==> src/rtl/fifo_wr_arbiter.sv <==
// Round-robin arbiter sharing one FIFO write port among N_REQ valid/ready requesters.
// Grants bursts of up to MAX_BURST beats and never writes while the FIFO reports full.
module fifo_wr_arbiter #(
    parameter int unsigned N_REQ     = 4,
    parameter int unsigned DATA_W    = 8,
    parameter int unsigned MAX_BURST = 4,
    localparam int unsigned ID_W     = (N_REQ > 1) ? $clog2(N_REQ) : 1,
    localparam int unsigned CNT_W    = $clog2(MAX_BURST + 1)
) (
    input  logic                    clk_i,
    input  logic                    rst_i,
    input  logic [N_REQ-1:0]        req_valid_i,
    input  logic [N_REQ*DATA_W-1:0] req_data_i,
    output logic [N_REQ-1:0]        req_ready_o,
    input  logic [N_REQ-1:0]        req_mask_i,
    input  logic                    fifo_full_i,
    output logic                    fifo_wr_en_o,
    output logic [DATA_W-1:0]       fifo_wr_data_o,
    output logic                    grant_valid_o,
    output logic [ID_W-1:0]         grant_id_o,
    output logic [CNT_W-1:0]        beat_cnt_o
);

    typedef enum logic [0:0] {StIdle, StGrant} state_e;

    localparam logic [ID_W:0]    NReqW    = (ID_W + 1)'(N_REQ);
    localparam logic [CNT_W-1:0] LastBeat = CNT_W'(MAX_BURST - 1);

    state_e            state_q;
    logic              grant_valid_q;
    logic [ID_W-1:0]   grant_id_q;
    logic [ID_W-1:0]   last_q;
    logic [CNT_W-1:0]  beat_cnt_q;

    logic [N_REQ-1:0]  ereq;
    logic              any_req;
    logic              in_grant;
    logic              grant_req;
    logic              xfer;
    logic              burst_end;
    logic [ID_W-1:0]   sel_id;
    logic [ID_W:0]     idx;
    logic [DATA_W-1:0] grant_data;

    assign ereq      = req_valid_i & req_mask_i;
    assign any_req   = |ereq;
    assign in_grant  = (state_q == StGrant);
    assign grant_req = ereq[grant_id_q];
    assign xfer      = in_grant & grant_req & ~fifo_full_i;
    assign burst_end = (beat_cnt_q == LastBeat);

    // Scan offsets from largest to smallest so the nearest index after last_q wins.
    always_comb begin
        sel_id = '0;
        idx    = '0;
        for (int off = N_REQ; off >= 1; off--) begin
            idx = {1'b0, last_q} + (ID_W + 1)'(off);
            if (idx >= NReqW) begin
                idx = idx - NReqW;
            end
            if (ereq[idx[ID_W-1:0]]) begin
                sel_id = idx[ID_W-1:0];
            end
        end
    end

    always_comb begin
        grant_data = '0;
        for (int k = 0; k < N_REQ; k++) begin
            if (grant_id_q == ID_W'(k)) begin
                grant_data = req_data_i[k*DATA_W +: DATA_W];
            end
        end
    end

    always_comb begin
        req_ready_o = '0;
        if (in_grant) begin
            req_ready_o[grant_id_q] = ~fifo_full_i;
        end
    end

    assign fifo_wr_en_o   = xfer;
    assign fifo_wr_data_o = in_grant ? grant_data : '0;
    assign grant_valid_o  = grant_valid_q;
    assign grant_id_o     = grant_id_q;
    assign beat_cnt_o     = beat_cnt_q;

    always_ff @(posedge clk_i or posedge rst_i) begin
        if (rst_i) begin
            state_q       <= StIdle;
            grant_valid_q <= 1'b0;
            grant_id_q    <= '0;
            beat_cnt_q    <= '0;
            last_q        <= ID_W'(N_REQ - 1);
        end else begin
            case (state_q)
                StIdle: begin
                    if (any_req) begin
                        state_q       <= StGrant;
                        grant_valid_q <= 1'b1;
                        grant_id_q    <= sel_id;
                        beat_cnt_q    <= '0;
                        last_q        <= sel_id;
                    end
                end
                StGrant: begin
                    // Dropped/masked request or final beat ends the grant; full alone stalls.
                    if (!grant_req || (xfer && burst_end)) begin
                        state_q       <= StIdle;
                        grant_valid_q <= 1'b0;
                        beat_cnt_q    <= '0;
                    end else if (xfer) begin
                        beat_cnt_q <= beat_cnt_q + CNT_W'(1);
                    end
                end
                default: begin
                    state_q       <= StIdle;
                    grant_valid_q <= 1'b0;
                end
            endcase
        end
    end

endmodule

==> config.mk <==
export PLATFORM = asap7
export DESIGN_NAME = fifo_wr_arbiter
export DESIGN_NICKNAME = d
export VERILOG_FILES = /design/src/rtl/fifo_wr_arbiter.sv
export SDC_FILE = /design/constraint.sdc
export NUM_CORES = 1
export LEC_CHECK = 0
export ABC_AREA = 1
export ABC_CLOCK_PERIOD_IN_PS = 340
export BUFFER_PORTS_ARGS = -buffer_cell BUFx2_ASAP7_75t_R
export CAP_MARGIN = 0
export CORE_ASPECT_RATIO = 2
export CORE_MARGIN = 1.2
export CORE_UTILIZATION = 49
export CORNER = TC
export DETAILED_ROUTE_END_ITERATION = 6
export PLACE_DENSITY = 0.81
export RECOVER_POWER = 50
export SLEW_MARGIN = 5
export SYNTH_ARGS = -nofsm -noshare
export SYNTH_HDL_FRONTEND = slang
export SYNTH_SLANG_ARGS = --single-unit
export TNS_END_PERCENT = 10
==> constraint.sdc <==
# times in ps, capacitances in fF
create_clock -name clk_i -period 340 [get_ports clk_i]
set_input_delay 34 -clock clk_i [delete_from_list [all_inputs] [get_ports clk_i]]
set_output_delay 34 -clock clk_i [all_outputs]
set_load 0.5 [all_outputs]
==> After elaboration in Yosys (flattened, before gate mapping) <==
Index checks and enable logic that the tools add are counted.
{ "word_totals": {"regBits": 9, "out_inout_bits": 19, "elab_cells": 82} }
{ "op_classes": {"add_sub_neg": 9, "n_lt_le_gt_ge": 10, "n_eq_ne": 7, "mux": 36, "n_bitwise": 6, "reduce_logical": 9} }
{ "op_table": {"columns": ["op", "count"], "rows": [
  ["8-bit 2-to-1 mux", 5],
  ["2-bit 2-to-1 mux", 8],
  ["2-bit by 3-bit < comparator with 1-bit output, second input constant", 5],
  ["3-bit greater-or-equal comparator, second input constant", 4],
  ["1-bit binary-select mux with 2-bit select", 5],
  ["1-bit 2-to-1 mux", 10],
  ["3-bit 2-to-1 mux", 3],
  ["4-bit bitwise AND", 2],
  ["2-bit by 1-bit subtractor with 2-bit output, second input constant", 4],
  ["2-bit by 2-bit adder with 3-bit output, second input constant", 2],
  ["3-bit one-hot mux with 2 select lines", 1],
  ["2-bit AND reduction", 3],
  ["2-bit equality test, second input constant", 2],
  ["4-bit 2-to-1 mux", 1],
  ["1-bit one-hot mux with 2 select lines", 2],
  ["4-bit OR reduction", 1],
  ["2-bit by 1-bit adder with 3-bit output, second input constant", 1],
  ["2-bit by 3-bit adder with 3-bit output, second input constant", 1],
  ["3-bit by 1-bit adder with 3-bit output, second input constant", 1],
  ["3-bit by 2-bit equality test with 1-bit output, second input constant", 1],
  ["3-bit by 1-bit != test with 1-bit output, second input constant", 1],
  ["1-bit bitwise AND", 2],
  ["1-bit demux with 2-bit select", 1],
  ["2-bit by 1-bit equality test with 1-bit output, second input constant", 1],
  ["8 further kinds", 10]
]} }

==> Depth between registers and ports, before layout <==
Gate-level depths: netlist (run 1).
{ "logic_depth": {"depth_word": 9, "mapped_depth": 9, "ltp_nobuf": 9} }

==> Worst setup path after synthesis (run 1) <==
No wires, ideal clock.
{ "synth_timing": {"path_kind": "flip-flop to flip-flop", "startpoint": "reg grant_id_q[0] (netlist: grant_id_o[0])", "endpoint": "reg grant_valid_q (netlist: grant_valid_o)", "arrival_ps": 217.8, "t_required_ps": 311.4, "path_slack_ps": 93.6, "path_stages_with_launch": 9, "n_path_buf": 0, "period_less_slack_ps": 246.4, "cell_sequence": "DFFASRHQNx1 -> INVx3 -> NAND2x1 -> INVx2 -> AOI22x1 -> AOI21x1 -> NAND2x1 -> AO21x1 -> NAND2x1"} }
{ "synth_between": {"elab_chain_cells": 8, "elab_cells_between_ends": 9, "cone_classes": "eq/ne: 1; mux: 2; bitwise: 2; reduce/logical: 4"} }
{ "synth_lines": {"columns": ["element", "line_no", "rtl"], "rows": [
  ["start, declared", "31", "logic [ID_W-1:0] grant_id_q;"],
  ["start signal, assigned", "102", "grant_id_q <= sel_id;"],
  ["1-bit binary-select mux with 2-bit select (*)", "48", "assign grant_req = ereq[grant_id_q];"],
  ["1-bit 2-to-1 mux (not written as such) (*)", "48", null],
  ["1-bit bitwise AND (2 in series)", "49", "assign xfer = in_grant & grant_req & ~fifo_full_i;"],
  ["1-bit logical AND", "109", "if (!grant_req || (xfer && burst_end)) begin"],
  ["1-bit logical OR (*)", "109", null],
  ["2-bit by 1-bit != test with 1-bit output (no source line) (*)", null, null],
  ["2-bit AND reduction (no source line) (*)", null, null],
  ["end signal, assigned", "101", "grant_valid_q <= 1'b1;"],
  ["end signal, assigned", "111", "grant_valid_q <= 1'b0;"],
  ["end signal, assigned", "119", "grant_valid_q <= 1'b0;"],
  ["end, declared", "30", "logic grant_valid_q;"]
]} }
Every way passes the cells marked *; elsewhere a longest branch is shown, timed or not. The select of a mux whose other input is x is not followed.
A chain may end at the register's enable or synchronous reset.

==> Worst setup path after layout (run 1) <==
{ "layout_timing": {"startpoint": "reg grant_id_q[1] (netlist: grant_id_o[1])", "endpoint": "out fifo_wr_en_o"} }
{ "layout_between": {"elab_chain_cells": 4} }
{ "layout_lines": {"columns": ["element", "line_no", "rtl"], "rows": [
  ["1-bit binary-select mux with 2-bit select", "48", null],
  ["1-bit 2-to-1 mux (not written as such)", "48", null],
  ["1-bit bitwise AND (2 in series)", "49", null],
  ["end, declared", "17", "output logic fifo_wr_en_o,"]
]} }
Every way passes these cells. The select of a mux whose other input is x is not followed.

==> metrics.md, run 1 <==
| Metric | Value |
|---|---|
| Clk buf depth | `2` |
| Initial Util | `0.519` |
| Least-Margin Pin Slew | `a little over 100 ps` |
| Unique masters post-synth | `27` |
| Synth area leader | `DFFASRHQNx1` |
| Hold WC Path Type | `in -> async` |
| First-pass GRT wire length | `735 µm` |
| Synth warn | `1` |
| Hpwl dp | `406 µm` |
| Row cnt | `30` |
| Max-cap viol count | `0` |
| Max VDD drop | `~3.9 mV` |
| Cell Area, Synth | `approximately 17 µm²` |
| Fillcell total | `~210` |
| CTS resizes | `0` |
| Post-synth top area share | `0.198` |
| Slew headroom | `0.685` |
| Worst clock skew | `between 2 and 2.5 ps` |
| Clock transition at path regs | `between 15 and 20 ps` |
| FFs w/ async S/R, synth | `1.00` |
| Fin crit share | `0.922` |
| Status | `finished clean` |
| Total grt overflow | `0` |
| Hold Fails Final Rpt | `0` |
| N_diodes | `0` |
| Layout cell share with drive strength beyond 1 | `0.427` |
| Cell Chain, Critical Path | `INVx1 > NAND2x1 > INVx2 > AOI22x1 > AOI21x1 > AND2x4 > BUFx2` |
| Worst Setup End Kind | `output port` |
| Clock sinks | `9` |
| Critical Path Start | `grant_id_o[1]` |
| Critical Path Sink | `fifo_wr_en_o` |
| Mean Syn Cell Area | `0.118 µm²` |
| Total I/O pin count | `between 60 and 70` |
| Crit path required time | `between 300 and 400 ps` |
| Setup Total Neg Slack | `0 ps` |
| Core area | `approximately 33 µm²` |
| Crit path kind | `reg -> out` |
| Gpl congestion | `0.529` |
| RSZ-0062 raised after global routing | `false` |
| Power Density | `about 14,000 nW/µm²` |
| R2R cell count | `8` |
| FF-to-FF End | `beat_cnt_o[1]` |
| H-tree Lvls | `1` |
| Slowest-stage cell, CP | `DFFASRHQNx1` |
| Routed Wire Length | `around 440 µm` |
| Multi-input gate area | `12.5 µm²` |
| Maximum clock frequency | `approximately 3200 MHz` |
| Chip height | `~11 µm` |
| Critical path depth | `7` |
| Worst setup margin | `26.7 ps` |
| Avg WL per Cell | `between 1.5 and 2 µm` |
| Delay of the slowest cell on the worst path | `68 ps` |
| Buffers & Inverters on Critical Path | `3` |
| CTS tree | `built` |
| Via/cell ratio | `around 5.6` |
| Post-Place Worst Slack | `~67 ps` |
| Worst skew pair latency | `about 38 ps` |
| Vias | `1,559` |
| Die area | `71.2 µm²` |
| Fin nets | `roughly 260` |
| Synth area leaders | `DFFASRHQNx1 20%, AO22x1 12%, NAND2x1 11%` |
| Register area share after synthesis | `0.198` |
| Hold buffers post-CTS | `0` |
| TritonCTS buffer count | `3` |
| Reg area | `3.41 µm²` |
| Gr usage total | `0.0810` |
| Worst-path fanout max | `10` |
| Drt pass-1 iters | `2` |
| # setup viols final | `0` |
| Crit path DAT | `roughly 280 ps` |
| R2r setup slk | `66 ps` |
| Largest net degree at the start of global routing | `13` |
| R2r startpoint | `grant_id_o[0]` |
| Vias in the first global route | `1,589` |
| Post-CTS Setup Inserts | `0` |
| Syn-to-layout area delta | `37.8%` |
| Flops & latches, synth | `9` |
| PortBufs | `61` |
| Crit path launch type | `flip-flop` |
| Die Wd | `about 6.6 µm` |
| Min Clock Period, post-route | `313 ps` |
| Post-synthesis cell count | `between 100 and 150` |
| 1st-iter DRT viols | `12` |
| Post-DRT Antenna Nets | `0` |
| CTS root buffer | `BUFx2` |
| Synth Flop Type | `DFFASRHQNx1` |
| Pins over their slew limit | `0` |
| DRC errors left | `0` |
| Static leakage | `around 17 nW` |
| Top delay family on crit path | `flip-flops` |
## placed cells by master (no fill, tap or decap)
master / instances
XOR2x1: 1
OR2x2: 1
OR3x1: 1
AOI22x1: 2
NAND2x1: 22
AOI21x1: 11
NAND3x1: 7
DFFASRHQNx1: 9
AO21x1: 1
OA21x2: 10
AND2x4: 1
AO22x1: 16
AND4x2: 1
BUFx3: 1
XNOR2x2: 2
NOR2x1: 19
INVx2: 4
NAND2x2: 1
OAI21x1: 9
OR4x1: 1
TIEHIx1: 9
AND3x1: 1
INVx1: 16
AND2x2: 6
BUFx2: 65
NOR2x2: 1
## cells by family (layout without fill, tap and decap cells)
logic type / count (synthesis) / after routing / share of synthesized area
AOI/OAI and AO/OA: 49 / 49 / 0.338
buffers and inverters: 22 / 86 / 0.0769
other: 1 / 9 / 0.00253
DFF: 9 / 9 / 0.198
and+or+nand+nor: 62 / 62 / 0.356
xor gates and xnor gates: 3 / 3 / 0.0287
## where the power goes
group | switching, mW | leakage, nW | internal, mW
clock | 0.00983 | 0.273 | 0.0119
combinational | 0.137 | 15.2 | 0.106
sequential | 0.0130 | 1.46 | 0.0446
total | 0.160 | 17.0 | 0.162
## cell usage after synthesis (2+ instances only)
library cell / instances
AOI22x1: 2
AOI21x1: 11
NAND2x1: 22
DFFASRHQNx1: 9
XNOR2x2: 2
OA21x2: 10
NOR2x1: 19
AND2x2: 6
AO22x1: 16
OAI21x1: 9
NAND3x1: 7
INVx2: 4
INVx3: 2
INVx1: 14
## per-layer routing
layer / wire [µm] / track usage
M2: 150 / 0.154
M3: 236 / 0.185
M4: 38 / 0.0216
M5: 19 / 0.0265
M6: 0 / 0
M7: 0 / 0
## through the flow
stage	instances	power, mW	utilization	hold WS [ps]	area [µm²]
after CTS	278	0.327	0.718	9.53	23.9
after global routing	278	0.341	0.716	8.95	23.8
after floorplan	154	0.256	-	32.8	17.6
after detailed placement	274	0.305	0.709	52.5	23.6
after global placement	274	0.301	0.709	52.5	23.6
final	278	0.323	0.716	8.60	23.8
## flip-flops by register name, indices dropped and copies added, names as in the netlist
name,count
in_grant,1
beat_cnt_o,3
last_q,2
grant_valid_o,1
grant_id_o,2
## how the worst min path moves through the flow
stage,startpoint,end,slack (ps),depth (start not counted)
5_1_grt,rst_i,grant_id_o[0],9,2
3_3_place_gp,rst_i,beat_cnt_o[1],53,2
6_report,rst_i,grant_id_o[0],9,2
3_5_place_dp,rst_i,beat_cnt_o[1],52,2
2_1_floorplan,rst_i,beat_cnt_o[0],33,1
4_1_cts,rst_i,beat_cnt_o[1],10,2
## area by class of cell
type                    instances  area share
clock buffers                   4      0.0123
inverters                      20      0.0392
multi-input cells             114       0.525
flip-flops and latches          9       0.143
well taps                      60      0.0735
tie cells                       9      0.0165
repair buffers                 62       0.191
No activity file was read; power rests on OpenSTA's default activity.
==> inputs of run 2 (changes only) <==
Settings changed: CORE_ASPECT_RATIO 2 to default.
==> metrics.md, run 2 (synthesis results as in run 1) <==
| Metric | Value |
|---|---|
| Status | `finished clean` |
| Die area | `~69 µm²` |
| Worst setup margin | `approximately 28 ps` |
| H-tree Lvls | `1` |
| Cells after DPL | `around 260` |
| M3 wire length | `roughly 180 µm` |
| Cell Chain, Critical Path | `INVx1 > NAND2x1 > INVx2 > AOI22x1 > AOI21x1 > AND2x4 > BUFx2` |
| DRC errors left | `0` |
| Least-Margin Pin Slew | `a little over 100 ps` |
| Gpl congestion | `slightly above 0.5` |
| Crit path DAT | `278 ps` |
| Fin nets | `~260` |
| Maximum clock frequency | `3210 MHz` |
| Worst-path fanout max | `10` |
| Most frequent cells in the layout | `65 x BUFx2, 22 x NAND2x1, 19 x NOR2x1, 16 x INVx1, 16 x AO22x1` |
| # setup viols final | `0` |
| RSZ-0062 raised after global routing | `false` |
| Worst hold slack | `between 9 and 10 ps` |
| Fin crit share | `0.918` |
| Gr usage total | `0.0766` |
| Max-cap viol count | `0` |
| Setup Total Neg Slack | `0 ps` |
| Chip height | `roughly 8.3 µm` |
| Static leakage | `roughly 17 nW` |
| Min Clock Period, post-route | `approximately 310 ps` |
| Clk buf depth | `2` |
| Max reg flops | `3` |
| PortBufs | `61` |
| Crit path kind | `reg -> out` |
| Crit path launch type | `flip-flop` |
| Total grt overflow | `0` |
| Core Util, Final | `0.697` |
| CTS tree | `built` |
| Max VDD drop | `slightly below 8 mV` |
| Drt pass-1 iters | `3` |
| Routed Wire Length | `approximately 420 µm` |
| Buffers & Inverters on Critical Path | `3` |
| Crit path required time | `306 ps` |
| Core area | `roughly 33 µm²` |
| Post-Place Worst Slack | `roughly 71 ps` |
| R2r setup slk | `about 63 ps` |
| Row cnt | `21` |
| TritonCTS buffer count | `3` |
| Top delay family on crit path | `buffers and inverters` |
| Total I/O pin count | `a little over 60` |
| Worst clock skew | `2.39 ps` |
| Hold Fails Final Rpt | `0` |
| Number of cells in the finished layout apart from fillers | `between 200 and 300` |
| Clock sinks | `9` |
| N_diodes | `0` |
| Clock transition at path regs | `~17 ps` |
| Commonest non-fill, non-tap cell in the layout | `BUFx2` |
| CTS root buffer | `BUFx2` |
| Largest net degree at the start of global routing | `13` |
| Hpwl dp | `376 µm` |
| Hold buffers post-CTS | `0` |
| Via/cell ratio | `~5.9` |
| Hold WC Path Type | `in -> async` |
| First-pass GRT wire length | `between 600 and 700 µm` |
| CTS resizes | `0` |
| Design Area, Final | `23.3 µm²` |
| Layout cell share with drive strength beyond 1 | `0.427` |
| Delay of the slowest cell on the worst path | `approximately 70 ps` |
| Avg WL per Cell | `approximately 1.6 µm` |
| Die Wd | `between 8 and 9 µm` |
| Vias | `1,538` |
| Initial Util | `0.517` |
| Pins over their slew limit | `0` |
| Fillcell total | `approximately 190` |
| DP Area | `between 20 and 25 µm²` |
| 1st-iter DRT viols | `9` |
| Worst Setup End Kind | `output port` |
| Syn-to-layout area delta | `34.8%` |
| DRT M2 WL | `between 150 and 200 µm` |
| M4 routed WL | `slightly below 70 µm` |
| Total power | `roughly 320 µW` |
| Vias in the first global route | `around 1,500` |
| Worst skew pair latency | `between 30 and 40 ps` |
| Slew headroom | `0.682` |
| Power Density | `between 10,000 and 15,000 nW/µm²` |
| Slowest-stage cell, CP | `DFFASRHQNx1` |
| Post-DRT Antenna Nets | `0` |
| Post-CTS Setup Inserts | `0` |
==> run 2: final timing paths <==
| path | startpoint | end | depth (start not counted) |
|---|---|---|---|
| max in group asynchronous | rst_i | last_q[0] | 2 |
| min | rst_i | in_grant | 2 |
| max | grant_id_o[0] | fifo_wr_en_o | 7 |
| min in group clk_i | fifo_full_i | beat_cnt_o[0] | 5 |
| min reg2reg | beat_cnt_o[2] | beat_cnt_o[2] | 1 |
| max reg2reg | grant_id_o[0] | grant_valid_o | 8 |
==> run 2: final cells by class <==
type | instances | area [µm²] | area share
Tap cell | 42 | 1.22 | 0.0526
Timing Repair Buffer | 62 | 4.53 | 0.195
Sequential cell | 9 | 3.41 | 0.147
Inverter | 20 | 0.933 | 0.0401
Multi-Input combinational cell | 114 | 12.5 | 0.536
Clock buffer | 4 | 0.292 | 0.0125
Tie cell | 9 | 0.394 | 0.0169
==> run 2: routing by layer <==
metal  global-route usage  vias up  part of all wire
M2                  0.183      784              0.36
M5                 0.0274        0             0.038
M4                 0.0204       17              0.16
M3                  0.144      110              0.43
M1                      -      627                 -
M7                      0        -                 0
M6                      0        0                 0
==> run 2: where the power goes <==
group | internal [mW] | total (mW) | switching (mW)
logic | 0.106 | 0.243 | 0.137
clock network | 0.0119 | 0.0220 | 0.0101
registers | 0.0446 | 0.0586 | 0.0140
==> inputs of run 3 (changes only) <==
Settings changed: BUFFER_PORTS_ARGS -buffer_cell BUFx2_ASAP7_75t_R to -buffer_cell BUFx4_ASAP7_75t_R.
==> metrics.md, run 3 (synthesis results as in run 1) <==
| Metric | Value |
|---|---|
| Status | `finished clean` |
| RSZ-0062 raised after global routing | `false` |
| Vias | `roughly 1,600` |
| Drt pass-1 iters | `3` |
| First-pass GRT wire length | `~720 µm` |
| Max reg flops | `3` |
| Total I/O pin count | `62` |
| CTS root buffer | `BUFx2` |
| Hold buffers post-CTS | `0` |
| Reg area | `3.41 µm²` |
| Total grt overflow | `0` |
| Via/cell ratio | `6.08` |
| N_diodes | `0` |
| Hold WC Path Type | `in -> async` |
| Worst Setup End Kind | `output port` |
| TritonCTS buffer count | `3` |
| CTS tree | `built` |
| DP Area | `roughly 25 µm²` |
| Clock sinks | `9` |
| Internal power | `about 180 µW` |
| Design Area, Final | `between 20 and 30 µm²` |
| Largest net degree at the start of global routing | `13` |
| Post-DRT Antenna Nets | `0` |
| Setup Total Neg Slack | `0 ps` |
| Max VDD drop | `8.49 mV` |
| Clock transition at path regs | `between 15 and 20 ps` |
| Crit path required time | `306 ps` |
| Gr usage total | `0.0801` |
| Crit path launch type | `flip-flop` |
| Initial Util | `0.517` |
| R2r startpoint | `grant_id_o[0]` |
| Slew headroom | `0.667` |
| Multi-input gate area | `12.5 µm²` |
| Total power | `approximately 350 µW` |
| Least-Margin Pin Slew | `approximately 110 ps` |
| Row cnt | `21` |
| Gpl congestion | `between 0.5 and 0.6` |
| Fin nets | `between 200 and 300` |
| FF-to-FF End | `beat_cnt_o[1]` |
| # setup viols final | `0` |
| CTS resizes | `0` |
| H-tree Lvls | `1` |
| Routed Wire Length | `~450 µm` |
| Min Clock Period, post-route | `around 310 ps` |
| Chip height | `about 8.3 µm` |
| Worst-path fanout max | `10` |
| Sequential share of power | `0.173` |
| Static leakage | `around 21 nW` |
| Worst skew pair latency | `between 30 and 40 ps` |
| Hold Fails Final Rpt | `0` |
| NetSw | `between 150 and 200 µW` |
| Power Density | `about 14,000 nW/µm²` |
| Gate power share | `0.761` |
| Pins over their slew limit | `0` |
| Maximum clock frequency | `around 3200 MHz` |
| Die Wd | `~8.3 µm` |
| Max-cap viol count | `0` |
| Cells after DPL | `between 200 and 300` |
| Commonest non-fill, non-tap cell in the layout | `BUFx4` |
| Layout cell share with drive strength beyond 1 | `0.436` |
| Worst clock skew | `2.43 ps` |
| Switching portion of total power | `0.471` |
| Hpwl dp | `around 390 µm` |
| Avg WL per Cell | `1.72 µm` |
| R2r setup slk | `about 76 ps` |
| PortBufs | `slightly above 60` |
| Most frequent cells in the layout | `61 x BUFx4, 22 x NAND2x1, 19 x NOR2x1, 16 x AO22x1, 14 x INVx1` |
| Die area | `between 60 and 70 µm²` |
| Worst hold slack | `~16 ps` |
| Crit path kind | `reg -> out` |
| Syn-to-layout area delta | `45.4%` |
| R2R cell count | `8` |
| Clock power frac | `0.066` |
| Clk buf depth | `2` |
| 1st-iter DRT viols | `23` |
| Crit path DAT | `roughly 280 ps` |
| Core area | `33.4 µm²` |
| Fillcell total | `188` |
| Fin crit share | `0.915` |
| Vias in the first global route | `~1,500` |
| Post-CTS Setup Inserts | `0` |
| DRC errors left | `0` |
| Number of cells in the finished layout apart from fillers | `between 200 and 300` |
## run 3: cell types whose count changed in the layout (fill, tap and decap cells not counted)
cell	delta
BUFx2	-61
BUFx4	+61
INVx1	-2
INVx3	+2
## run 3: routing by layer
layer / wire, µm / global-route usage
M7: 0 / 0
M6: 0 / 0
M5: 16 / 0.0212
M4: 72 / 0.0204
M3: 191 / 0.147
M2: 165 / 0.203
## run 3: power groups by stage
stage / registers, mW / logic, mW / clock network, mW
3_3_place_gp: 0.0600 / 0.260 / 0
4_1_cts: 0.0597 / 0.265 / 0.0227
5_1_grt: 0.0607 / 0.277 / 0.0238
6_report: 0.0597 / 0.263 / 0.0226
3_5_place_dp: 0.0605 / 0.264 / 0
2_1_floorplan: 0.0604 / 0.196 / 0
## run 3: area by class of cell
| class | instances | share of cell area |
|---|---|---|
| sequential | 9 | 0.136 |
| clock buffer | 4 | 0.0116 |
| multi-input combinational | 114 | 0.497 |
| timing repair buffer | 62 | 0.251 |
| tap | 42 | 0.0488 |
| inverter | 20 | 0.0395 |
| tie | 9 | 0.0157 |
## run 3: how the worst max path moves through the flow
stage          depth (start not counted)          start  slack [ps]       endpoint
5_1_grt                                7  grant_id_o[0]          17   fifo_wr_en_o
6_report                               7  grant_id_o[0]          29   fifo_wr_en_o
2_1_floorplan                          8  grant_id_o[0]          94  grant_valid_o
3_3_place_gp                           7  grant_id_o[1]          78   fifo_wr_en_o
4_1_cts                                7  grant_id_o[0]          29   fifo_wr_en_o
3_5_place_dp                           7  grant_id_o[0]          73   fifo_wr_en_o
## run 3: stage by stage
stage,util,worst slack (ps)
2_1_floorplan,-,93.6
3_3_place_gp,0.744,77.7
3_5_place_dp,0.744,73.1
4_1_cts,0.752,28.7
5_1_grt,0.752,17.0
6_report,0.752,29.0
## run 3: worst max-delay path: stages (launching register included)
cell	delay, ps
DFFASRHQNx1	74
INVx3	19
NAND2x1	17
INVx2	20
AOI22x1	27
AOI21x1	27
AND2x4	27
BUFx4	25
